Note: the PDK is modified. The flow below ran on ASAP7 with modified .lib files, in which the cells' delays, pin capacitances and power were randomly rescaled. The results are therefore not those of the original ASAP7. The other PDK files (.lef, .gds, wire RC) are unchanged.

### src/rtl/narnet_pkg.sv
// Shared types and defaults for the NARX network host sequencer.
package narnet_pkg;

    localparam int unsigned CNT_W       = 8;
    localparam int unsigned SAMPLE_W    = 8;
    localparam int unsigned DEF_WARMUP  = 16;
    localparam int unsigned DEF_PREDICT = 8;
    localparam int unsigned DEF_TIMEOUT = 255;

    // Signed S8.6 fixed-point sample
    typedef logic signed [SAMPLE_W-1:0] s8_6_t;
    typedef logic [CNT_W-1:0]           cnt_t;

    typedef enum logic [2:0] {
        ST_IDLE,
        ST_FETCH,
        ST_ISSUE,
        ST_WAIT,
        ST_EMIT,
        ST_FIN,
        ST_ERR
    } state_e;

endpackage

### src/rtl/narnet_edge_det.sv
// Rising-edge detector on a registered copy of the network's out_ready flag.
module narnet_edge_det (
    input  logic clk,
    input  logic rst,
    input  logic enable,
    input  logic d,
    output logic rise_c
);

    logic d_q;

    always_ff @(posedge clk) begin
        if (rst) begin
            d_q <= 1'b0;
        end else if (enable) begin
            d_q <= d;
        end
    end

    assign rise_c = d & ~d_q;

endmodule

### src/rtl/narnet_host_seq.sv
// Host sequencer: open-loop warmup from the sample stream, then closed-loop prediction.
// Optional WAIT watchdog enabled by defining NARNET_TIMEOUT_EN.
module narnet_host_seq
    import narnet_pkg::*;
#(
    parameter int unsigned WARMUP  = DEF_WARMUP,
    parameter int unsigned PREDICT = DEF_PREDICT,
    parameter int unsigned TIMEOUT = DEF_TIMEOUT
) (
    input  logic                       clk,
    input  logic                       rst,
    input  logic                       enable,
    input  logic                       start,
    input  logic                       s_valid,
    input  logic signed [SAMPLE_W-1:0] s_data,
    output logic                       s_ready,
    output logic signed [SAMPLE_W-1:0] x_in,
    output logic                       x_ready,
    input  logic signed [SAMPLE_W-1:0] y_out,
    input  logic                       out_ready,
    output logic                       m_valid,
    output logic signed [SAMPLE_W-1:0] m_data,
    input  logic                       m_ready,
    output logic                       m_last,
    output logic                       busy,
    output logic                       done,
    output logic                       err
);

    localparam cnt_t WARM_N   = CNT_W'(WARMUP);
    localparam cnt_t PRED_N   = CNT_W'(PREDICT);
    localparam cnt_t TMO_LAST = CNT_W'(TIMEOUT - 1);

    state_e state_q, state_n;
    cnt_t   warm_q, warm_n;
    cnt_t   pred_q, pred_n;
    logic   fb_q, fb_n;
    s8_6_t  x_q, x_n;
    s8_6_t  y_q, y_n;
    logic   or_rise_c;
    logic   s_ready_n, x_ready_n, m_valid_n, m_last_n, busy_n, done_n, err_n;

`ifdef NARNET_TIMEOUT_EN
    cnt_t   tmo_q, tmo_n;
`else
    logic   unused_tmo;
    assign  unused_tmo = ^TMO_LAST;
`endif

    narnet_edge_det u_edge (
        .clk    (clk),
        .rst    (rst),
        .enable (enable),
        .d      (out_ready),
        .rise_c (or_rise_c)
    );

    assign x_in   = x_q;
    assign m_data = y_q;

    // Next-state, datapath and registered-output decode
    always_comb begin
        state_n = state_q;
        warm_n  = warm_q;
        pred_n  = pred_q;
        fb_n    = fb_q;
        x_n     = x_q;
        y_n     = y_q;
`ifdef NARNET_TIMEOUT_EN
        tmo_n   = tmo_q;
`endif
        unique case (state_q)
            ST_IDLE: begin
                if (start) begin
                    warm_n  = '0;
                    pred_n  = '0;
                    fb_n    = 1'b0;
                    state_n = ST_FETCH;
                end
            end
            ST_FETCH: begin
                if (warm_q < WARM_N) begin
                    if (s_valid && s_ready) begin
                        x_n     = s_data;
                        warm_n  = warm_q + cnt_t'(1);
                        state_n = ST_ISSUE;
                    end
                end else begin
                    // closed loop: previous prediction becomes the next input
                    x_n     = y_q;
                    fb_n    = 1'b1;
                    state_n = ST_ISSUE;
                end
            end
            ST_ISSUE: begin
                if (!out_ready) begin
                    state_n = ST_WAIT;
`ifdef NARNET_TIMEOUT_EN
                    tmo_n   = '0;
`endif
                end
            end
            ST_WAIT: begin
                if (or_rise_c) begin
                    y_n     = y_out;
                    if (fb_q) begin
                        pred_n = pred_q + cnt_t'(1);
                    end
                    state_n = ST_EMIT;
                end
`ifdef NARNET_TIMEOUT_EN
                else if (tmo_q >= TMO_LAST) begin
                    state_n = ST_ERR;
                end else begin
                    tmo_n = tmo_q + cnt_t'(1);
                end
`endif
            end
            ST_EMIT: begin
                if (m_ready) begin
                    state_n = ((warm_q == WARM_N) && (pred_q == PRED_N)) ? ST_FIN : ST_FETCH;
                end
            end
            ST_FIN: begin
                state_n = ST_IDLE;
            end
            ST_ERR: begin
`ifdef NARNET_TIMEOUT_EN
                state_n = ST_ERR;
`else
                state_n = ST_IDLE;
`endif
            end
            default: begin
                state_n = ST_IDLE;
            end
        endcase

        s_ready_n = (state_n == ST_FETCH) && (warm_n < WARM_N);
        x_ready_n = (state_q == ST_ISSUE) && (state_n == ST_WAIT);
        m_valid_n = (state_n == ST_EMIT);
        m_last_n  = (state_n == ST_EMIT) && (warm_n == WARM_N) && (pred_n == PRED_N);
        busy_n    = (state_n != ST_IDLE);
        done_n    = (state_n == ST_FIN);
`ifdef NARNET_TIMEOUT_EN
        err_n     = (state_n == ST_ERR);
`else
        err_n     = 1'b0;
`endif
    end

    always_ff @(posedge clk) begin
        if (rst) begin
            state_q <= ST_IDLE;
            warm_q  <= '0;
            pred_q  <= '0;
            fb_q    <= 1'b0;
            x_q     <= '0;
            y_q     <= '0;
            s_ready <= 1'b0;
            x_ready <= 1'b0;
            m_valid <= 1'b0;
            m_last  <= 1'b0;
            busy    <= 1'b0;
            done    <= 1'b0;
            err     <= 1'b0;
`ifdef NARNET_TIMEOUT_EN
            tmo_q   <= '0;
`endif
        end else if (enable) begin
            state_q <= state_n;
            warm_q  <= warm_n;
            pred_q  <= pred_n;
            fb_q    <= fb_n;
            x_q     <= x_n;
            y_q     <= y_n;
            s_ready <= s_ready_n;
            x_ready <= x_ready_n;
            m_valid <= m_valid_n;
            m_last  <= m_last_n;
            busy    <= busy_n;
            done    <= done_n;
            err     <= err_n;
`ifdef NARNET_TIMEOUT_EN
            tmo_q   <= tmo_n;
`endif
        end
    end

endmodule

### config.mk
export PLATFORM = asap7
export DESIGN_NAME = narnet_host_seq
export DESIGN_NICKNAME = d
export VERILOG_FILES = /design/src/rtl/narnet_pkg.sv /design/src/rtl/narnet_edge_det.sv /design/src/rtl/narnet_host_seq.sv
export SDC_FILE = /design/constraint.sdc
export NUM_CORES = 1
export LEC_CHECK = 0
export ABC_AREA = 1
export BUFFER_PORTS_ARGS = -buffer_cell BUFx2_ASAP7_75t_R
export CORE_MARGIN = 3
export CORE_UTILIZATION = 60
export CORNER = WC
export CTS_BUF_LIST = BUFx8_ASAP7_75t_R
export CTS_CLUSTER_DIAMETER = 15
export DETAILED_ROUTE_END_ITERATION = 8
export PLACE_DENSITY = 0.84
export SYNTH_ARGS = -nofsm -noshare
export SYNTH_HDL_FRONTEND = slang
export SYNTH_SLANG_ARGS = --single-unit
export WC_NLDM_LIB_FILES = /design/modified/asap7sc7p5t_AO_RVT_SS_nldm_211120.lib /design/modified/asap7sc7p5t_INVBUF_RVT_SS_nldm_220122.lib /design/modified/asap7sc7p5t_OA_RVT_SS_nldm_211120.lib /design/modified/asap7sc7p5t_SIMPLE_RVT_SS_nldm_211120.lib /design/modified/asap7sc7p5t_SEQ_RVT_SS_nldm_220123.lib
### constraint.sdc
# times in ps, capacitances in fF
create_clock -name clk -period 500 [get_ports clk]
set_input_delay 75 -clock clk [delete_from_list [all_inputs] [get_ports clk]]
set_output_delay 75 -clock clk [all_outputs]
set_load 0.5 [all_outputs]
### asap7_excerpts/config.mk
# Excerpt of asap7/config.mk
# A value set with ?= is a default, which the design's own settings replace.
export DONT_USE_CELLS          = *x1p*_ASAP7* *xp*_ASAP7*
export DONT_USE_CELLS          += SDF* ICG*
export IO_PLACER_H             ?= M4
export IO_PLACER_V             ?= M5
export PLACE_DENSITY ?= 0.60
export MIN_ROUTING_LAYER       ?= M2
export MIN_CLK_ROUTING_LAYER   ?= M4
export MAX_ROUTING_LAYER       ?= M7
### asap7_excerpts/tech.lef
# Excerpt of asap7/lef/asap7_tech_1x_201209.lef
LAYER M2
  TYPE ROUTING ;
  DIRECTION HORIZONTAL ;
  WIDTH 0.018 ;
  PITCH 0.045 0.036 ;
END M2
LAYER M3
  TYPE ROUTING ;
  DIRECTION VERTICAL ;
  PITCH 0.036 ;
  WIDTH 0.018 ;
END M3
LAYER M4
  TYPE ROUTING ;
  DIRECTION HORIZONTAL ;
  PITCH 0.048 ;
  WIDTH 0.024 ;
END M4
LAYER M5
  TYPE ROUTING ;
  DIRECTION VERTICAL ;
  PITCH 0.048 ;
  WIDTH 0.024 ;
END M5
LAYER M6
  TYPE ROUTING ;
  DIRECTION HORIZONTAL ;
  PITCH 0.064 ;
  WIDTH 0.032 ;
END M6
LAYER M7
  TYPE ROUTING ;
  DIRECTION VERTICAL ;
  PITCH 0.064 ;
  WIDTH 0.032 ;
  TYPE ROUTING ;
  DIRECTION VERTICAL ;
END M7
# Excerpt of asap7/lef/asap7sc7p5t_28_R_1x_220121a.lef
SITE asap7sc7p5t
  CLASS CORE ;
  SIZE 0.054 BY 0.270 ;
END asap7sc7p5t
### asap7_excerpts/setRC.tcl
# Excerpt of asap7/setRC.tcl
# Resistance in kohm and capacitance in fF, per um of wire. Final timing uses extracted values instead.
set_layer_rc -layer M2 -resistance 4.62311E-02 -capacitance 1.84542E-01
set_layer_rc -layer M3 -resistance 3.63251E-02 -capacitance 1.53955E-01
set_layer_rc -layer M4 -resistance 2.03083E-02 -capacitance 1.89434E-01
set_layer_rc -layer M5 -resistance 1.93005E-02 -capacitance 1.71593E-01
set_layer_rc -layer M6 -resistance 1.18619E-02 -capacitance 1.76146E-01
set_layer_rc -layer M7 -resistance 1.25311E-02 -capacitance 1.47030E-01
set_wire_rc -signal -resistance 3.23151E-02 -capacitance 1.73323E-01
set_wire_rc -clock -resistance 5.13971E-02 -capacitance 1.44549E-01
### asap7_excerpts/modified/cells.lib
/* Modified .lib (not the original ASAP7 values) */
/* An excerpt, not the whole library; the values are the modified ones that the flow read. It holds,
   for a selection of cell families, the type with the most total area after synthesis of run 1. It
   also covers part of the worst setup path after layout of run 1. Some of that path's arcs have
   their delay table, with only the index points near the path's slews and loads. Further tables are
   examples, with their first few index points only. All files have the units and conditions of the
   first. Other cells, attributes and tables are omitted. */
/* /design/modified/asap7sc7p5t_AO_RVT_SS_nldm_211120.lib (modified) */
library (asap7sc7p5t_AO_RVT_SS_nldm_211120) {
  delay_model : table_lookup;
  capacitive_load_unit (1,ff);
  leakage_power_unit : "1pW";
  time_unit : "1ps";
  voltage_unit : "1V";
  nom_voltage : 0.63;
  lu_table_template (delay_template_7x7_x1) {
    variable_1 : input_net_transition;
    variable_2 : total_output_net_capacitance;
  }
  cell (AO21x1_ASAP7_75t_R) {
    area : 0.08748;
    leakage_power () {
      value : 2521;
    }
    pin (Y) {
      direction : output;
      function : "(A1 * A2) + (B)";
      max_capacitance : 46.08;
    }
    pin (A1) {
      direction : input;
      capacitance : 0.499071;
      rise_capacitance : 0.499071;
      fall_capacitance : 0.491848;
    }
    pin (A2) {
      direction : input;
      capacitance : 0.512404;
      rise_capacitance : 0.512174;
      fall_capacitance : 0.512404;
    }
    pin (B) {
      direction : input;
      capacitance : 0.513267;
      rise_capacitance : 0.509581;
      fall_capacitance : 0.513267;
    }
  }
  cell (AOI21x1_ASAP7_75t_R) {
    area : 0.11664;
    pin (Y) {
      direction : output;
      function : "(!A1 * !B) + (!A2 * !B)";
      max_capacitance : 23.04;
      timing () {
        related_pin : "A2";
        timing_sense : negative_unate;
        timing_type : combinational;
        cell_fall (delay_template_7x7_x1) {
          index_1 ("20, 40, 80");
          index_2 ("0.36, 0.72, 1.44");
          values ( \
            "12.2153, 13.9717, 17.1311", \
            "15.6374, 17.7075, 21.4139", \
            "20.4609, 23.1998, 27.9562" \
          );
        }
      }
    }
    pin (A1) {
      direction : input;
      capacitance : 0.998566;
      rise_capacitance : 0.990186;
      fall_capacitance : 0.998566;
    }
    pin (A2) {
      direction : input;
      capacitance : 0.858791;
      rise_capacitance : 0.858791;
      fall_capacitance : 0.85661;
    }
    pin (B) {
      direction : input;
      capacitance : 1.03436;
      rise_capacitance : 1.03436;
      fall_capacitance : 1.03231;
    }
  }
}
/* /design/modified/asap7sc7p5t_INVBUF_RVT_SS_nldm_220122.lib (modified) */
library (asap7sc7p5t_INVBUF_RVT_SS_nldm_211120) {
  lu_table_template (delay_template_7x7_x1) {
    variable_1 : input_net_transition;
    variable_2 : total_output_net_capacitance;
  }
  power_lut_template (power_template_7x7_x1) {
    variable_1 : input_transition_time;
    variable_2 : total_output_net_capacitance;
  }
  cell (BUFx2_ASAP7_75t_R) {
    area : 0.0729;
    leakage_power () {
      value : 4356.43;
    }
    pin (Y) {
      direction : output;
      function : "A";
      max_capacitance : 92.16;
      internal_power () {
        related_pin : "A";
        rise_power (power_template_7x7_x1) {
          index_1 ("5, 10, 20");
          index_2 ("1.44, 2.88");
          values ( \
            "0.154735, 0.161783", \
            "0.152596, 0.159408", \
            "0.14789, 0.153662" \
          );
        }
      }
    }
    pin (A) {
      direction : input;
      capacitance : 0.369745;
      rise_capacitance : 0.369745;
      fall_capacitance : 0.369654;
    }
  }
  cell (BUFx6f_ASAP7_75t_R) {
    area : 0.1458;
    pin (Y) {
      direction : output;
      function : "A";
      max_capacitance : 184.32;
      timing () {
        related_pin : "A";
        timing_sense : positive_unate;
        timing_type : combinational;
        cell_rise (delay_template_7x7_x1) {
          index_1 ("20, 40");
          index_2 ("5.76, 11.52, 23.04");
          values ( \
            "23.2803, 28.4779, 38.3863", \
            "28.401, 33.6735, 43.5749" \
          );
        }
      }
    }
    pin (A) {
      direction : input;
      capacitance : 0.817045;
      rise_capacitance : 0.817045;
      fall_capacitance : 0.816155;
    }
  }
  cell (INVx1_ASAP7_75t_R) {
    area : 0.04374;
    leakage_power () {
      value : 1025.38;
    }
    pin (Y) {
      direction : output;
      function : "!A";
      max_capacitance : 46.08;
    }
    pin (A) {
      direction : input;
      capacitance : 0.538252;
      rise_capacitance : 0.538252;
      fall_capacitance : 0.537644;
    }
  }
  cell (INVx4_ASAP7_75t_R) {
    area : 0.08748;
    pin (Y) {
      direction : output;
      function : "!A";
      max_capacitance : 184.32;
      timing () {
        related_pin : "A";
        timing_sense : negative_unate;
        timing_type : combinational;
        cell_rise (delay_template_7x7_x1) {
          index_1 ("80, 160, 320");
          index_2 ("2.88, 5.76");
          values ( \
            "30.9274, 42.6457", \
            "40.4391, 56.4023", \
            "52.3091, 74.4938" \
          );
        }
      }
    }
    pin (A) {
      direction : input;
      capacitance : 2.01897;
      rise_capacitance : 2.01897;
      fall_capacitance : 2.0172;
    }
  }
}
/* /design/modified/asap7sc7p5t_OA_RVT_SS_nldm_211120.lib (modified) */
library (asap7sc7p5t_OA_RVT_SS_nldm_211120) {
  lu_table_template (delay_template_7x7_x1) {
    variable_1 : input_net_transition;
    variable_2 : total_output_net_capacitance;
  }
  power_lut_template (power_template_7x7_x1) {
    variable_1 : input_transition_time;
    variable_2 : total_output_net_capacitance;
  }
  cell (OA211x2_ASAP7_75t_R) {
    area : 0.11664;
    leakage_power () {
      value : 3703.79;
    }
    pin (Y) {
      direction : output;
      function : "(A1 * B * C) + (A2 * B * C)";
      max_capacitance : 92.16;
      timing () {
        related_pin : "A1";
        timing_sense : positive_unate;
        timing_type : combinational;
        cell_rise (delay_template_7x7_x1) {
          index_1 ("5, 10");
          index_2 ("1.44, 2.88, 5.76");
          values ( \
            "32.5372, 38.1482, 47.5407", \
            "33.7304, 39.3277, 48.7316" \
          );
        }
      }
      internal_power () {
        related_pin : "C";
        when : "(!A1 * A2 * B)";
        rise_power (power_template_7x7_x1) {
          index_1 ("5, 10");
          index_2 ("1.44, 2.88, 5.76");
          values ( \
            "0.171603, 0.1761, 0.182494", \
            "0.170796, 0.175306, 0.181759" \
          );
        }
      }
    }
    pin (A1) {
      direction : input;
      capacitance : 0.416317;
      rise_capacitance : 0.41405;
      fall_capacitance : 0.416317;
    }
    pin (A2) {
      direction : input;
      capacitance : 0.442891;
      rise_capacitance : 0.442891;
      fall_capacitance : 0.442477;
    }
    pin (B) {
      direction : input;
      capacitance : 0.335747;
      rise_capacitance : 0.335747;
      fall_capacitance : 0.33114;
    }
    pin (C) {
      direction : input;
      capacitance : 0.345144;
      rise_capacitance : 0.345144;
      fall_capacitance : 0.338807;
    }
  }
}
/* /design/modified/asap7sc7p5t_SIMPLE_RVT_SS_nldm_211120.lib (modified) */
library (asap7sc7p5t_SIMPLE_RVT_SS_nldm_211120) {
  lu_table_template (delay_template_7x7_x1) {
    variable_1 : input_net_transition;
    variable_2 : total_output_net_capacitance;
  }
  cell (AND2x2_ASAP7_75t_R) {
    area : 0.08748;
    leakage_power () {
      value : 6504.36;
    }
    pin (Y) {
      direction : output;
      function : "(A * B)";
      max_capacitance : 92.16;
      timing () {
        related_pin : "A";
        timing_sense : positive_unate;
        timing_type : combinational;
        cell_rise (delay_template_7x7_x1) {
          index_1 ("5, 10, 20");
          index_2 ("1.44, 2.88, 5.76");
          values ( \
            "28.3316, 34.0124, 44.018", \
            "29.7593, 35.4373, 45.4499", \
            "32.3821, 38.0424, 48.0519" \
          );
        }
      }
    }
    pin (A) {
      direction : input;
      capacitance : 0.438546;
      rise_capacitance : 0.438546;
      fall_capacitance : 0.428411;
    }
    pin (B) {
      direction : input;
      capacitance : 0.48058;
      rise_capacitance : 0.48009;
      fall_capacitance : 0.48058;
    }
  }
  cell (NAND2x1_ASAP7_75t_R) {
    area : 0.08748;
    leakage_power () {
      value : 2712.93;
    }
    pin (Y) {
      direction : output;
      function : "(!A) + (!B)";
      max_capacitance : 46.08;
    }
    pin (A) {
      direction : input;
      capacitance : 0.952646;
      rise_capacitance : 0.952646;
      fall_capacitance : 0.919193;
    }
    pin (B) {
      direction : input;
      capacitance : 0.952177;
      rise_capacitance : 0.952083;
      fall_capacitance : 0.952177;
    }
  }
  cell (NAND3x1_ASAP7_75t_R) {
    area : 0.16038;
    pin (Y) {
      direction : output;
      function : "(!A) + (!B) + (!C)";
      max_capacitance : 46.08;
      timing () {
        related_pin : "A";
        timing_sense : negative_unate;
        timing_type : combinational;
        cell_rise (delay_template_7x7_x1) {
          index_1 ("20, 40");
          index_2 ("0.72, 1.44");
          values ( \
            "16.4432, 20.6387", \
            "21.6498, 26.6687" \
          );
        }
      }
    }
    pin (A) {
      direction : input;
      capacitance : 1.24146;
      rise_capacitance : 1.24033;
      fall_capacitance : 1.24146;
    }
    pin (B) {
      direction : input;
      capacitance : 1.20624;
      rise_capacitance : 1.20624;
      fall_capacitance : 1.16108;
    }
    pin (C) {
      direction : input;
      capacitance : 1.15286;
      rise_capacitance : 1.15286;
      fall_capacitance : 1.09885;
    }
  }
  cell (NOR2x1_ASAP7_75t_R) {
    area : 0.08748;
    leakage_power () {
      value : 2732.11;
    }
    pin (Y) {
      direction : output;
      function : "(!A * !B)";
      max_capacitance : 46.08;
      timing () {
        related_pin : "B";
        timing_sense : negative_unate;
        timing_type : combinational;
        cell_fall (delay_template_7x7_x1) {
          index_1 ("20, 40, 80");
          index_2 ("0.72, 1.44");
          values ( \
            "17.1598, 21.4019", \
            "22.8634, 28.6399", \
            "30.9622, 39.095" \
          );
        }
      }
    }
    pin (A) {
      direction : input;
      capacitance : 0.893195;
      rise_capacitance : 0.867437;
      fall_capacitance : 0.893195;
    }
    pin (B) {
      direction : input;
      capacitance : 0.907871;
      rise_capacitance : 0.907871;
      fall_capacitance : 0.906234;
    }
  }
  cell (OR3x1_ASAP7_75t_R) {
    area : 0.08748;
    leakage_power () {
      value : 1634.37;
    }
    pin (Y) {
      direction : output;
      function : "(A) + (B) + (C)";
      max_capacitance : 46.08;
      timing () {
        related_pin : "A";
        timing_sense : positive_unate;
        timing_type : combinational;
        cell_rise (delay_template_7x7_x1) {
          index_1 ("5, 10, 20");
          index_2 ("0.72, 1.44, 2.88");
          values ( \
            "18.2883, 22.9213, 31.7993", \
            "19.9462, 24.6021, 33.5218", \
            "23.2526, 27.8837, 36.7021" \
          );
        }
      }
    }
    pin (A) {
      direction : input;
      capacitance : 0.406392;
      rise_capacitance : 0.406392;
      fall_capacitance : 0.405845;
    }
    pin (B) {
      direction : input;
      capacitance : 0.378068;
      rise_capacitance : 0.373189;
      fall_capacitance : 0.378068;
    }
    pin (C) {
      direction : input;
      capacitance : 0.378454;
      rise_capacitance : 0.371843;
      fall_capacitance : 0.378454;
    }
  }
  cell (TIELOx1_ASAP7_75t_R) {
    area : 0.04374;
    leakage_power () {
      value : 5.09457;
    }
    pin (L) {
      direction : output;
      function : "0";
    }
  }
  cell (XNOR2x2_ASAP7_75t_R) {
    area : 0.16038;
    leakage_power () {
      value : 8265.5;
    }
    pin (Y) {
      direction : output;
      function : "(A * B) + (!A * !B)";
      max_capacitance : 92.16;
      timing () {
        related_pin : "A";
        timing_sense : positive_unate;
        timing_type : combinational;
        when : "B";
        cell_rise (delay_template_7x7_x1) {
          index_1 ("5, 10, 20");
          index_2 ("1.44, 2.88");
          values ( \
            "28.0365, 33.2107", \
            "29.2001, 34.376", \
            "31.4933, 36.6598" \
          );
        }
      }
    }
    pin (A) {
      direction : input;
      capacitance : 0.830016;
      rise_capacitance : 0.829267;
      fall_capacitance : 0.830016;
    }
    pin (B) {
      direction : input;
      capacitance : 0.790088;
      rise_capacitance : 0.790088;
      fall_capacitance : 0.711756;
    }
  }
}
/* /design/modified/asap7sc7p5t_SEQ_RVT_SS_nldm_220123.lib (modified) */
library (asap7sc7p5t_SEQ_RVT_SS_nldm_220123) {
  lu_table_template (delay_template_7x7) {
    variable_1 : input_net_transition;
    variable_2 : total_output_net_capacitance;
  }
  power_lut_template (passive_power_template_7x1) {
    variable_1 : input_transition_time;
  }
  cell (DFFHQNx1_ASAP7_75t_R) {
    area : 0.2916;
    leakage_power () {
      value : 4281.61;
    }
    pin (QN) {
      direction : output;
      function : "IQN";
      max_capacitance : 46.08;
      timing () {
        related_pin : "CLK";
        timing_sense : non_unate;
        timing_type : rising_edge;
        cell_fall (delay_template_7x7) {
          index_1 ("10, 20");
          index_2 ("2.88, 5.76");
          values ( \
            "97.6802, 117.868", \
            "101.506, 121.702" \
          );
        }
      }
    }
    pin (CLK) {
      direction : input;
      capacitance : 0.348378;
      rise_capacitance : 0.348322;
      fall_capacitance : 0.348378;
      internal_power () {
        when : "(!D * !QN)";
        fall_power (passive_power_template_7x1) {
          index_1 ("5, 10");
          values ( \
            "0.676953, 0.673798" \
          );
        }
      }
    }
    pin (D) {
      direction : input;
      capacitance : 0.409286;
      rise_capacitance : 0.409286;
      fall_capacitance : 0.404552;
    }
    ff (IQN,IQNN) {
      clocked_on : "CLK";
      next_state : "!D";
    }
  }
}
(results with the modified .lib)
After elaboration in Yosys (flattened, before gate mapping)
Index checks and enable logic that the tools add are counted.

Output and inout bits: 23. Logic and storage cells: 67. Register bits after elaboration: 43.

Equal/unequal tests: 15. Reductions and logical operators: 12. Multiplexer cells: 21. Add/subtract/negate cells: 2. Bitwise gates (word level): 2. Magnitude comparators: 2.

Operators with widths (number): $mux 8 (8); $pmux 8 s2 (2); $mux 3 (7); $add 8x1->8 const B (2); $eq 8x4->1 const B (2); $eq 8x5->1 const B (2); $lt 8x5->1 const B (2); $pmux 3 s5 (1); $eq 3x2->1 const B (3); $eq 3x3->1 const B (3); $eq 3x1->1 const B (2); $logic_and 1x1->1 (6); $reduce_and 3->1 (2); $ne 2x2->1 const B (2); $reduce_and 4->1 (1); $logic_not 3->1 (1); $reduce_bool 3->1 (1); $mux 1 (2); $ne 2x1->1 const B (1); $pmux 1 s2 (1); $reduce_bool 2->1 (1); $and 1x1->1 (1); $not 1->1 (1).

Longest topological paths before layout
Gate-level depths: netlist of run 1.

Depth after elaboration: 8. Mapped depth: 12. Gate-level depth less buffers: 11.

By module
From an unflattened synthesis of run 1, not the netlist that was laid out.

Cell total of the unflattened synthesis: 360. Area, all modules: 41.684 µm².

By module, submodules not included: narnet_host_seq (instances 1, seq. area each 12.247 µm², cells each 353, area an instance 40.897 µm²); narnet_edge_det (instances 1, seq. area each 0.292 µm², cells each 7, area an instance 0.787 µm²).

Worst setup path after synthesis of run 1
No wires, ideal clock.

Path type: flip-flop to flip-flop. From: reg state_q[2]. To: reg s_ready. Required time: 468.2 ps. Data arrival time: 386.3 ps. Slack: 82.0 ps. Buffers on the path: 1. Stages on the path, launching flop included: 12. Cells stage by stage: DFFHQNx1 > INVx4 > NOR2x2 > NAND2x2 > AO21x1 > BUFx6f > NAND3x2 > INVx2 > AND2x2 > INVx1 > OR3x1 > AOI21x1.

Word-level cells in the longest chain between the ends: 5.

RTL lines: start, declared (RTL line narnet_host_seq.sv:34) `state_e state_q, state_n;`; start signal, assigned (RTL line narnet_host_seq.sv:171) `state_q <= state_n;`; parallel branches: the longest is 4 deep, another holds $lt 8x5->1; $logic_and 1x1->1 (*) (RTL line narnet_host_seq.sv:139) `s_ready_n = (state_n == ST_FETCH) && (warm_n < WARM_N);`; end signal, assigned (RTL line narnet_host_seq.sv:177) `s_ready <= s_ready_n;`; end, declared (RTL line narnet_host_seq.sv:16) `output logic s_ready,`.

Every way passes the cells marked *. A chain may end at the register's enable or synchronous reset.

Worst setup path after layout of run 1
From: reg state_q[2]. To: reg m_last.

Word-level cells in the longest chain between the ends: 6.

RTL lines: $mux 3 (RTL line narnet_host_seq.sv:83) `if (s_valid && s_ready) begin`; $mux 3 (RTL line narnet_host_seq.sv:82) `if (warm_q < WARM_N) begin`; $pmux 3 s5 (RTL line narnet_host_seq.sv:72) `unique case (state_q)`; $eq 3x3->1 (RTL line narnet_host_seq.sv:142) `m_last_n = (state_n == ST_EMIT) && (warm_n == WARM_N) && (pred_n == PRED_N);`; $logic_and 1x1->1 (RTL line narnet_host_seq.sv:142); $logic_and 1x1->1 (*) (RTL line narnet_host_seq.sv:142); end signal, assigned (RTL line narnet_host_seq.sv:180) `m_last <= m_last_n;`; end, declared (RTL line narnet_host_seq.sv:24) `output logic m_last,`.

Every way passes the cells marked *; elsewhere a longest branch is shown, timed or not.

Use of the excerpt's cells after synthesis of run 1
Instances and area: DFFHQNx1 (number 43, total area 12.539 µm²); BUFx2 (number 39, total area 2.843 µm²); OA211x2 (number 22, total area 2.566 µm²); NAND2x1 (number 29, total area 2.537 µm²); INVx1 (number 51, total area 2.231 µm²); AO21x1 (number 25, total area 2.187 µm²); OR3x1 (number 23, total area 2.012 µm²); NAND3x1 (number 12, total area 1.925 µm²); AND2x2 (number 20, total area 1.750 µm²); NOR2x1 (number 19, total area 1.662 µm²); AOI21x1 (number 14, total area 1.633 µm²); XNOR2x2 (number 2, total area 0.321 µm²); INVx4 (number 3, total area 0.262 µm²); BUFx6f (number 1, total area 0.146 µm²); TIELOx1 (number 1, total area 0.044 µm²); types not in the excerpt (14) (number 64, total area 7.232 µm²); total (number 368, total area 41.888 µm²).

Cell delays on the worst setup path of the routed design of run 1
Loads are pin plus wire capacitance. Wire resistance can move a delay away from a plain table lookup.

Path type: flip-flop to flip-flop. Clock arrival at the launching flip-flop: 50.8 ps.

Arcs: DFFHQNx1 (arc CLK->QN, edge in and out rise->fall, wire delay to the input 0.0 ps, input transition 18.2 ps, output load 4.70 fF, cell delay 113.4 ps); INVx4 (arc A->Y, edge in and out fall->rise, wire delay to the input 0.6 ps, input transition 80.1 ps, output load 3.05 fF, cell delay 31.5 ps); NOR2x2 (arc B->Y, edge in and out rise->fall, wire delay to the input 0.4 ps, input transition 38.9 ps, output load 3.18 fF, cell delay 29.2 ps); NAND2x1 (arc B->Y, edge in and out fall->rise, wire delay to the input 0.3 ps, input transition 40.7 ps, output load 1.86 fF, cell delay 27.6 ps); BUFx6f (arc A->Y, edge in and out rise->rise, wire delay to the input 0.1 ps, input transition 37.7 ps, output load 8.71 fF, cell delay 29.3 ps); NOR2x1 (arc B->Y, edge in and out rise->fall, wire delay to the input 1.0 ps, input transition 23.4 ps, output load 1.32 fF, cell delay 21.8 ps); INVx2 (arc A->Y, edge in and out fall->rise, wire delay to the input 0.1 ps, input transition 30.1 ps, output load 6.59 fF, cell delay 42.3 ps); AOI21x1 (arc A1->Y, edge in and out rise->fall, wire delay to the input 0.9 ps, input transition 65.3 ps, output load 2.54 fF, cell delay 35.5 ps); NAND2x1 (arc B->Y, edge in and out fall->rise, wire delay to the input 0.3 ps, input transition 40.7 ps, output load 3.09 fF, cell delay 34.4 ps); NOR2x1 (arc A->Y, edge in and out rise->fall, wire delay to the input 0.6 ps, input transition 47.7 ps, output load 1.39 fF, cell delay 33.3 ps); NAND3x1 (arc A->Y, edge in and out fall->rise, wire delay to the input 0.1 ps, input transition 32.1 ps, output load 0.93 fF, cell delay 20.9 ps); AOI21x1 (arc A2->Y, edge in and out rise->fall, wire delay to the input 0.1 ps, input transition 28.6 ps, output load 0.44 fF, cell delay 14.1 ps).

Data arrival time: 488.5 ps. Required time: 542.7 ps. Slack: 54.2 ps.

(results with the modified .lib)
==> results of run 1 <==
-- registers in the layout, summed over array words and instances, names as in the netlist --
register,flops
busy,1
done,1
fb_q,1
m_data,8
m_last,1
m_valid,1
pred_q,8
s_ready,1
state_q,3
u_edge.d_q,1
warm_q,8
x_in,8
x_ready,1
-- layout make-up --
| class | count | area (sq um) |
|---|---|---|
| multi-input cells | 223 | 23.3 |
| fillers | 365 | 21.8 |
| flip-flops and latches | 43 | 12.5 |
| repair buffers | 50 | 4.08 |
| inverters | 58 | 2.76 |
| well taps | 60 | 1.75 |
| clock buffers | 5 | 0.875 |
| clock inverters | 3 | 0.175 |
| tie cells | 1 | 0.0437 |
-- logic make-up (layout without fill, tap and decap cells) --
family / count (synthesis) / count (layout) / synth area share, %
AOI/OAI and AO/OA: 97 / 97 / 24.9
buffers and inverters: 101 / 116 / 14.3
and+or+nand+nor: 123 / 123 / 29.7
other: 1 / 1 / 0.104
DFF: 43 / 43 / 29.9
xor gates and xnor gates: 3 / 3 / 1.15
-- layer usage --
metal	part of all wire (%)	global-route usage [%]	up-vias
M7	0	0	-
M4	13	2.60	40
M5	5.2	1.90	0
M3	49	10.0	173
M6	0	0	0
M1	-	-	1196
M2	33	9.82	1573
-- per-stage QoR --
step | total power [mW] | setup WS (ps) | instances | util, % | hold slack [ps]
after floorplan | 0.165 | 82.0 | 368 | - | 97.4
after global placement | 0.169 | 70.9 | 435 | 66.0 | 99.0
after detailed placement | 0.170 | 63.9 | 435 | 66.0 | 100
after CTS | 0.222 | 60.4 | 443 | 67.6 | 59.7
after global routing | 0.226 | 39.2 | 443 | 67.6 | 62.6
final | 0.221 | 54.2 | 443 | 67.6 | 60.4
-- critical path, cell delays in order (launching register included) --
cell      delay, ps
DFFHQNx1        113
INVx4            32
NOR2x2           29
NAND2x1          28
BUFx6f           29
NOR2x1           22
INVx2            42
AOI21x1          35
NAND2x1          34
NOR2x1           33
NAND3x1          21
AOI21x1          14
-- worst max path at each step --
stage | start | endpoint | slack [ps] | cells past startpoint
after floorplan | state_q[2]$_SDFFE_PP0P_ | s_ready$_SDFFE_PP0P_ | 82 | 11
after global placement | state_q[2]$_SDFFE_PP0P_ | s_ready$_SDFFE_PP0P_ | 71 | 11
after detailed placement | state_q[2]$_SDFFE_PP0P_ | s_ready$_SDFFE_PP0P_ | 64 | 11
after CTS | state_q[2]$_SDFFE_PP0P_ | m_last$_SDFFE_PP0P_ | 60 | 11
after global routing | state_q[2]$_SDFFE_PP0P_ | m_last$_SDFFE_PP0P_ | 39 | 11
final | state_q[2]$_SDFFE_PP0P_ | m_last$_SDFFE_PP0P_ | 54 | 11
-- report_power, final --
group | leakage, nW | internal (mW) | switching (mW)
clock network | 41.2 | 0.0320 | 0.0228
registers | 153 | 0.126 | 0.00314
logic | 881 | 0.0177 | 0.0185
-- synthesized netlist by cell type --
master / number
INVx1: 51
DFFHQNx1: 43
BUFx2: 39
NAND2x1: 29
AO21x1: 25
OR3x1: 23
OA211x2: 22
OAI21x1: 21
AND2x2: 20
NOR2x1: 19
AOI21x1: 14
OA21x2: 14
NAND3x1: 12
AND3x1: 7
NOR2x2: 5
BUFx3: 3
INVx2: 3
INVx4: 3
AND4x1: 2
NAND2x2: 2
NOR3x1: 2
XNOR2x2: 2
BUFx6f: 1
INVx3: 1
NAND3x2: 1
OAI22x1: 1
OR2x2: 1
TIELOx1: 1
XOR2x2: 1
==> run metrics, run 1 <==
status complete, no violations; hold_buf cts 0; maxcap violations 0; Critical Path AT between 400 and 500 ps; Synth area leader DFFHQNx1; WL final between 800 and 900 um; critical path endpoint category flop; syn_area_per_cell between 0.1 and 0.15 sq um; Final setup viols 0; routed wl M3 416 um; Post-Syn Instances 368; Seq/Total Area, Yosys 29.9%; core area around 67 sq um; die area 206 sq um; Pleak approximately 1100 nW; most frequent cells in the layout INVx1 (51), BUFx2 (44), DFFHQNx1 (43), NAND2x1 (29), AO21x1 (25); max_slew headroom around three fifths; io pins 46; actual slew at the worst max-slew pin about 130 ps; GP Congestion 0.555; Min Clock Period, post-route approximately 450 ps; Initial Utilization ~62%; r2r startpoint state_q[2]$_SDFFE_PP0P_; VDD IR max about 0.0015 V; Port Buf Inserts 44; routed length per instance 1.93 um; diodes inserted 0; crit path kind reg2reg; most common cell after layout, fill and taps aside INVx1; Area growth syn-to-layout 8.70%; Global Route Usage Sum 5.01%; Final Cell Area ~46 sq um; Hold Path Class in2reg; DRT Pass-1 Iters 3; vias per cell 6.73; worst hold endpoint s_ready$_SDFFE_PP0P_; WL M4 108 um; Max Freq around 2.2 GHz; Synth area leaders DFFHQNx1 (30%), BUFx2 (6.8%), OA211x2 (6.1%), NAND2x1 (6.1%), OAI21x1 (5.8%); Setup TNS 0 ps; via count about 3000; startpoint types flop; Yosys reg bits 43; dpl cell area roughly 44 sq um; Post-Syn Area about 42 sq um; PostCTS Resize Cnt 0; Pins Over Slew Limit 0; Final Hold Vio Count 0; Remaining Overflow, GRT 0; total CTS buffers 5; die width approximately 14 um; largest fanout on the critical path 10; Site Rows 30; Post-Syn Nets approximately 400; unrepaired setup endpoints after global routing no; reg2reg end m_last$_SDFFE_PP0P_; WL M2 285 um; Max Buffers Root-to-Sink 2; Synth top area share between 20% and 30%; setup bufs post-CTS 0; Worst EP required around 540 ps; ANT nets after route 0; Reg2Reg Setup Slack approximately 54 ps; NumNets Final 405; Die Span Y 14.4 um; # clock sinks 43; initial detailed-routing violation count between 50 and 60; pwr dens around 4900 mW/mm^2; clock skew 2.75 ps; Synth cell types 29; CTS tree done; Hold Path Stages 2; vias in the first global route around 2700; share of layout cells above drive strength 1 34.7%; H-tree depth 2; Final HPWL DP approximately 680 um; Tcrit/Tclk final about nine tenths; HP Start rst; largest net degree at the start of global routing between 40 and 50; Root Buffer BUFx8; Yosys warnings 1; Reg2Reg Depth 11; Clk Latency, worst-skew pair 51 ps; global-route wire length before repair roughly 1400 um; Post-route DRC 0; CTS clk-pin slew, worst paths ~18 ps
(Power assumes the default switching activity.)
==> run 2, diff against run 1 <==
--- a/config.mk
+++ b/config.mk
@@ -16,5 +16,7 @@
 export PLACE_DENSITY = 0.84
 export SYNTH_ARGS = -nofsm -noshare
 export SYNTH_HDL_FRONTEND = slang
+export SYNTH_HIERARCHICAL = 1
+export SYNTH_MINIMUM_KEEP_SIZE = 0
 export SYNTH_SLANG_ARGS = --single-unit
 export WC_NLDM_LIB_FILES = /design/modified/asap7sc7p5t_AO_RVT_SS_nldm_211120.lib /design/modified/asap7sc7p5t_INVBUF_RVT_SS_nldm_220122.lib /design/modified/asap7sc7p5t_OA_RVT_SS_nldm_211120.lib /design/modified/asap7sc7p5t_SIMPLE_RVT_SS_nldm_211120.lib /design/modified/asap7sc7p5t_SEQ_RVT_SS_nldm_220123.lib
(results with the modified .lib)
==> run metrics, run 2 <==
core area 64.7 sq um; Yosys warnings 33; Synth cell types 32; Pleak 1080 nW; Synth area leader DFFHQNx1; startpoint types flop; Post-Syn Area 41.7 sq um; Crit-path slowest cell DFFHQNx1; initial detailed-routing violation count 32; Root Buffer BUFx8; total CTS buffers 5; maxcap violations 0; actual slew at the worst max-slew pin about 120 ps; Max Buffers Root-to-Sink 2; CTS clk-pin slew, worst paths roughly 18 ps; crit path kind reg2reg; Post-Syn Nets about 380; critical path's top delay family simple AND/OR/NAND/NOR gates; Area growth syn-to-layout 9.58%; ANT nets after route 0; routed wl M3 between 400 and 500 um; largest fanout on the critical path 5; Clk Latency, worst-skew pair slightly above 50 ps; worst setup margin around 56 ps; max_slew headroom between 60% and 70%; reg2reg end m_last$_SDFFE_PP0P_; most frequent cell on the critical path NAND2x1; Site Rows 29; ys async rst share 0%; r2r startpoint u_edge/d_q$_SDFFE_PP0P_; Post-synth top flop DFFHQNx1; Seq/Total Area, Yosys between 30% and 40%; WL final around 850 um; clock skew 2.65 ps; Tcrit/Tclk final 88.8%; GP Congestion approximately 0.58; critical path endpoint category flop; Critical Path Max Stage Delay ~90 ps; WP depth 12; Synth top cells by count INVx1 (52), NAND2x1 (46), DFFHQNx1 (43); critical path buffer and inverter count 2; worst hold endpoint u_edge/d_q$_SDFFE_PP0P_; Post-Place Cells 430; WHS 54.6 ps; die area 205 sq um; Synth area leaders DFFHQNx1 (30%), NAND2x1 (9.7%), BUFx2 (6.8%), AOI21x1 (5.9%), INVx1 (5.5%); diodes inserted 0; setup bufs post-CTS 0; status complete, no violations; Die Span Y around 14 um; Post-Layout Cell Count roughly 440; WL M4 ~73 um; VDD IR max 0.00206 V; die width 14.3 um; pwr dens around 4800 mW/mm^2; area of the multi-input gates between 20 and 25 sq um; Yosys reg bits 43; Min Clock Period, post-route approximately 440 ps; Worst EP required 527 ps; Port Buf Inserts 44; vias in the first global route between 2000 and 3000; share of layout cells above drive strength 1 about 33%; most frequent cells in the layout INVx1 (51), NAND2x1 (46), BUFx2 (44), DFFHQNx1 (43), AOI21x1 (21); CTS tree done; Global Route Usage Sum between 5 and 6%; largest net degree at the start of global routing 25; Reg area ~13 sq um; via count slightly below 3000; pre-CTS setup slack 55.6 ps; Hold Path Class in2reg; hold_buf cts 0; Final Hold Vio Count 0; Reg2Reg Setup Slack 56 ps; Setup TNS 0 ps; DRT Pass-1 Iters 4; Post-route DRC 0; routed length per instance between 1.5 and 2 um; HP Start out_ready; global-route wire length before repair ~1400 um; Post-Syn Instances between 300 and 400; syn_area_per_cell ~0.12 sq um; WL M2 around 300 um; Pins Over Slew Limit 0; NumNets Final approximately 400; H-tree depth 2; Initial Utilization between 60% and 70%; cell with the most instances after synthesis INVx1; CP cell instances AND2x2 -> NAND2x1 -> NOR2x2 -> NAND3x1 -> OAI21x1 -> INVx1 -> OAI21x1 -> INVx1 -> NAND2x1 -> NOR2x1 -> NAND2x1 -> AOI21x1; # clock sinks 43; PostCTS Resize Cnt 0; Reg2Reg Depth 12; Max Freq ~2.3 GHz; Final HPWL DP ~680 um; unrepaired setup endpoints after global routing no; # fillers 358; Synth top area share between 30 and 40%; Remaining Overflow, GRT 0; top sig layer M5; Final setup viols 0; overall power 221 uW; Critical Path AT around 470 ps; most common cell after layout, fill and taps aside INVx1; io pins 46; vias per cell 6.60; Hold Path Stages 3
==> run 2: stage by stage <==
stage                     instance area, sq um  util, %
final                                     45.7     70.6
after global routing                      45.7     70.6
after CTS                                 45.7     70.6
after detailed placement                  44.6     68.9
after global placement                    44.6     68.9
after floorplan                           41.7        -
==> run 2: cell type report <==
class | count | area share, %
Multi-Input combinational cell | 213 | 49.7
Sequential cell | 43 | 27.4
Timing Repair Buffer | 53 | 9.89
Inverter | 62 | 6.80
Tap cell | 58 | 3.70
Clock buffer | 5 | 1.92
Clock inverter | 3 | 0.447
Tie cell | 1 | 0.0958
==> run 2: kinds of logic (layout without fill, tap and decap cells) <==
kind of cell / after synthesis / after routing / synth area share [%]
AO/OA/AOI/OAI: 93 / 93 / 25.2
XOR/XNOR: 1 / 1 / 0.385
buffers and inverters: 103 / 123 / 15.4
flip-flops: 43 / 43 / 30.1
other: 1 / 1 / 0.105
AND/OR/NAND/NOR: 119 / 119 / 28.9
==> run 2: worst register-to-register path, delay by kind of cell (launching register included) <==
family / cells / stage delay [ps]
buffers and inverters: 2 / 48
DFF: 1 / 90
and+or+nand+nor: 7 / 233
AOI/OAI and AO/OA: 3 / 50
==> run 2: report_power, final <==
part           total [mW]  leakage [nW]  switching [mW]  internal [mW]
sequential          0.128           153         0.00232          0.126
clock              0.0555          42.2          0.0230         0.0324
combinational      0.0368           882          0.0194         0.0165
==> run 2: how the worst max path moves through the flow <==
stage	start	endpoint	slack, ps
global route	u_edge/d_q$_SDFFE_PP0P_	m_last$_SDFFE_PP0P_	34
global placement	out_ready	m_last$_SDFFE_PP0P_	65
CTS	u_edge/d_q$_SDFFE_PP0P_	m_last$_SDFFE_PP0P_	59
detailed placement	out_ready	m_last$_SDFFE_PP0P_	56
floorplan	state_q[0]$_SDFFE_PP0P_	m_last$_SDFFE_PP0P_	59
finish	u_edge/d_q$_SDFFE_PP0P_	m_last$_SDFFE_PP0P_	56
==> run 2: metal layers <==
metal	GRT usage, %	vias up
M7	0	-
M6	0	0
M5	2.37	0
M4	1.24	45
M3	10.1	153
M2	10.5	1520
M1	-	1173
==> run 3, diff against run 2 <==
--- a/config.mk
+++ b/config.mk
@@ -7,13 +7,12 @@
 export LEC_CHECK = 0
 export ABC_AREA = 1
 export BUFFER_PORTS_ARGS = -buffer_cell BUFx2_ASAP7_75t_R
-export CORE_MARGIN = 3
 export CORE_UTILIZATION = 60
 export CORNER = WC
 export CTS_BUF_LIST = BUFx8_ASAP7_75t_R
 export CTS_CLUSTER_DIAMETER = 15
 export DETAILED_ROUTE_END_ITERATION = 8
-export PLACE_DENSITY = 0.84
+export PLACE_DENSITY = 0.94
 export SYNTH_ARGS = -nofsm -noshare
 export SYNTH_HDL_FRONTEND = slang
 export SYNTH_HIERARCHICAL = 1
(results with the modified .lib)
==> run metrics, run 3 (synthesized netlist as in run 2, its figures left out) <==
Remaining Overflow, GRT 0; Min Clock Period, post-route 449 ps; Worst EP required between 500 and 600 ps; unrepaired setup endpoints after global routing no; Crit-path slowest cell DFFHQNx1; H-tree depth 2; WL final 754 um; largest fanout on the critical path 5; Critical Path Max Stage Delay 103 ps; Max Buffers Root-to-Sink 2; critical path endpoint category flop; Final Hold Vio Count 0; clock skew 2.99 ps; via count ~2900; global-route wire length before repair ~1200 um; setup bufs post-CTS 0; routed wl M3 about 370 um; most common cell after layout, fill and taps aside INVx1; Final HPWL DP just under 600 um; Root Buffer BUFx8; Hold Path Class in2reg; Pins Over Slew Limit 0; fin util about two thirds; NumNets Final about 400; Final setup viols 0; # clock sinks 43; Max Freq around 2.2 GHz; core area ~67 sq um; total CTS buffers 5; VDD IR max 0.00148 V; CP cell instances INVx1 -> NAND2x1 -> NOR2x2 -> NAND3x1 -> OAI21x1 -> INVx1 -> OAI21x1 -> INVx1 -> NAND2x1 -> NOR2x1 -> NAND2x1 -> AOI21x1; Port Buf Inserts between 40 and 50; vias in the first global route ~2700; Post-route DRC 0; critical path's top delay family simple AND/OR/NAND/NOR gates; max_slew headroom 61.9%; diodes inserted 0; area of the multi-input gates between 20 and 25 sq um; CTS clk-pin slew, worst paths 17 ps; Setup TNS 0 ps; PostCTS Resize Cnt 0; WL M4 just over 60 um; WL M2 ~280 um; Site Rows 30; startpoint types flop; GP Congestion about 0.56; maxcap violations 0; CTS tree done; Critical Path AT 478 ps; initial detailed-routing violation count a little over 40; routed length per instance 1.72 um; Reg area about 13 sq um; vias per cell ~6.7; critical path buffer and inverter count 3; ANT nets after route 0; Die Span Y between 10 and 15 um; Area growth syn-to-layout 9.41%; Tcrit/Tclk final 89.9%; overall power around 220 uW; largest net degree at the start of global routing 25; most frequent cells in the layout INVx1 (51), NAND2x1 (46), BUFx2 (44), DFFHQNx1 (43), AOI21x1 (21); actual slew at the worst max-slew pin between 100 and 150 ps; Clk Latency, worst-skew pair slightly above 50 ps; die area between 100 and 150 sq um; Pleak between 1000 and 1500 nW; status complete, no violations; # fillers 324; share of layout cells above drive strength 1 33.2%; io pins 46; hold_buf cts 0; Global Route Usage Sum under 10%; DRT Pass-1 Iters 4; Initial Utilization roughly 62%; pwr dens 4850 mW/mm^2; die width 10.3 um; crit path kind reg2reg
[run 3: changes by cell type in the layout (fill, tap and decap cells not counted), sizes merged]
| cell | delta |
|---|---|
| BUF | -1 |
[run 3: worst paths after layout]
check	startpoint	to	slack [ps]	cells past startpoint
setup reg to reg	pred_q[0]$_SDFFE_PP0P_	m_last$_SDFFE_PP0P_	51	12
setup / recovery	pred_q[0]$_SDFFE_PP0P_	m_last$_SDFFE_PP0P_	51	12
hold reg to reg	busy$_SDFFE_PP0P_	busy$_SDFFE_PP0P_	91	1
hold / removal	out_ready	u_edge/d_q$_SDFFE_PP0P_	58	3
[run 3: where the power goes]
| group | total (mW) | switching (mW) | internal [mW] |
|---|---|---|---|
| Clock | 0.0563 | 0.0236 | 0.0327 |
| Sequential | 0.128 | 0.00232 | 0.126 |
| Combinational | 0.0367 | 0.0195 | 0.0163 |
| Total | 0.221 | 0.0454 | 0.175 |
[run 3: per-layer routing]
layer | global-route usage, % | vias up | part of all wire (%)
M3 | 17.8 | 208 | 48
M2 | 19.4 | 1515 | 37
M1 | - | 1172 | -
M4 | 2.06 | 52 | 8.2
M7 | 0 | - | 0
M6 | 0 | 0 | 0
M5 | 3.86 | 0 | 6.0
[run 3: metrics by stage]
stage | hold slack (ps) | setup slack [ps] | area (sq um) | cells
4_1_cts | 56.5 | 51.7 | 45.6 | 439
3_5_place_dp | 89.8 | 54.4 | 44.5 | 431
6_report | 58.3 | 50.6 | 45.6 | 439
3_3_place_gp | 89.8 | 64.8 | 44.5 | 431
2_1_floorplan | 64.6 | 58.6 | 41.7 | 360
5_1_grt | 57.3 | 27.3 | 45.6 | 439
[run 3: cell type report]
type                            instances  area share (%)
Multi-Input combinational cell        213            49.8
Sequential cell                        43            27.5
Timing Repair Buffer                   52            9.59
Inverter                               62            6.81
Tap cell                               60            3.84
Clock buffer                            5            1.92
Clock inverter                          3           0.480
Tie cell                                1          0.0959
[run 3: tightest hold or removal path, delay by kind of cell]
family                 cells  cell delay [ps]
buffers and inverters      1               21
and+or+nand+nor            1               16
AOI/OAI and AO/OA          1               15
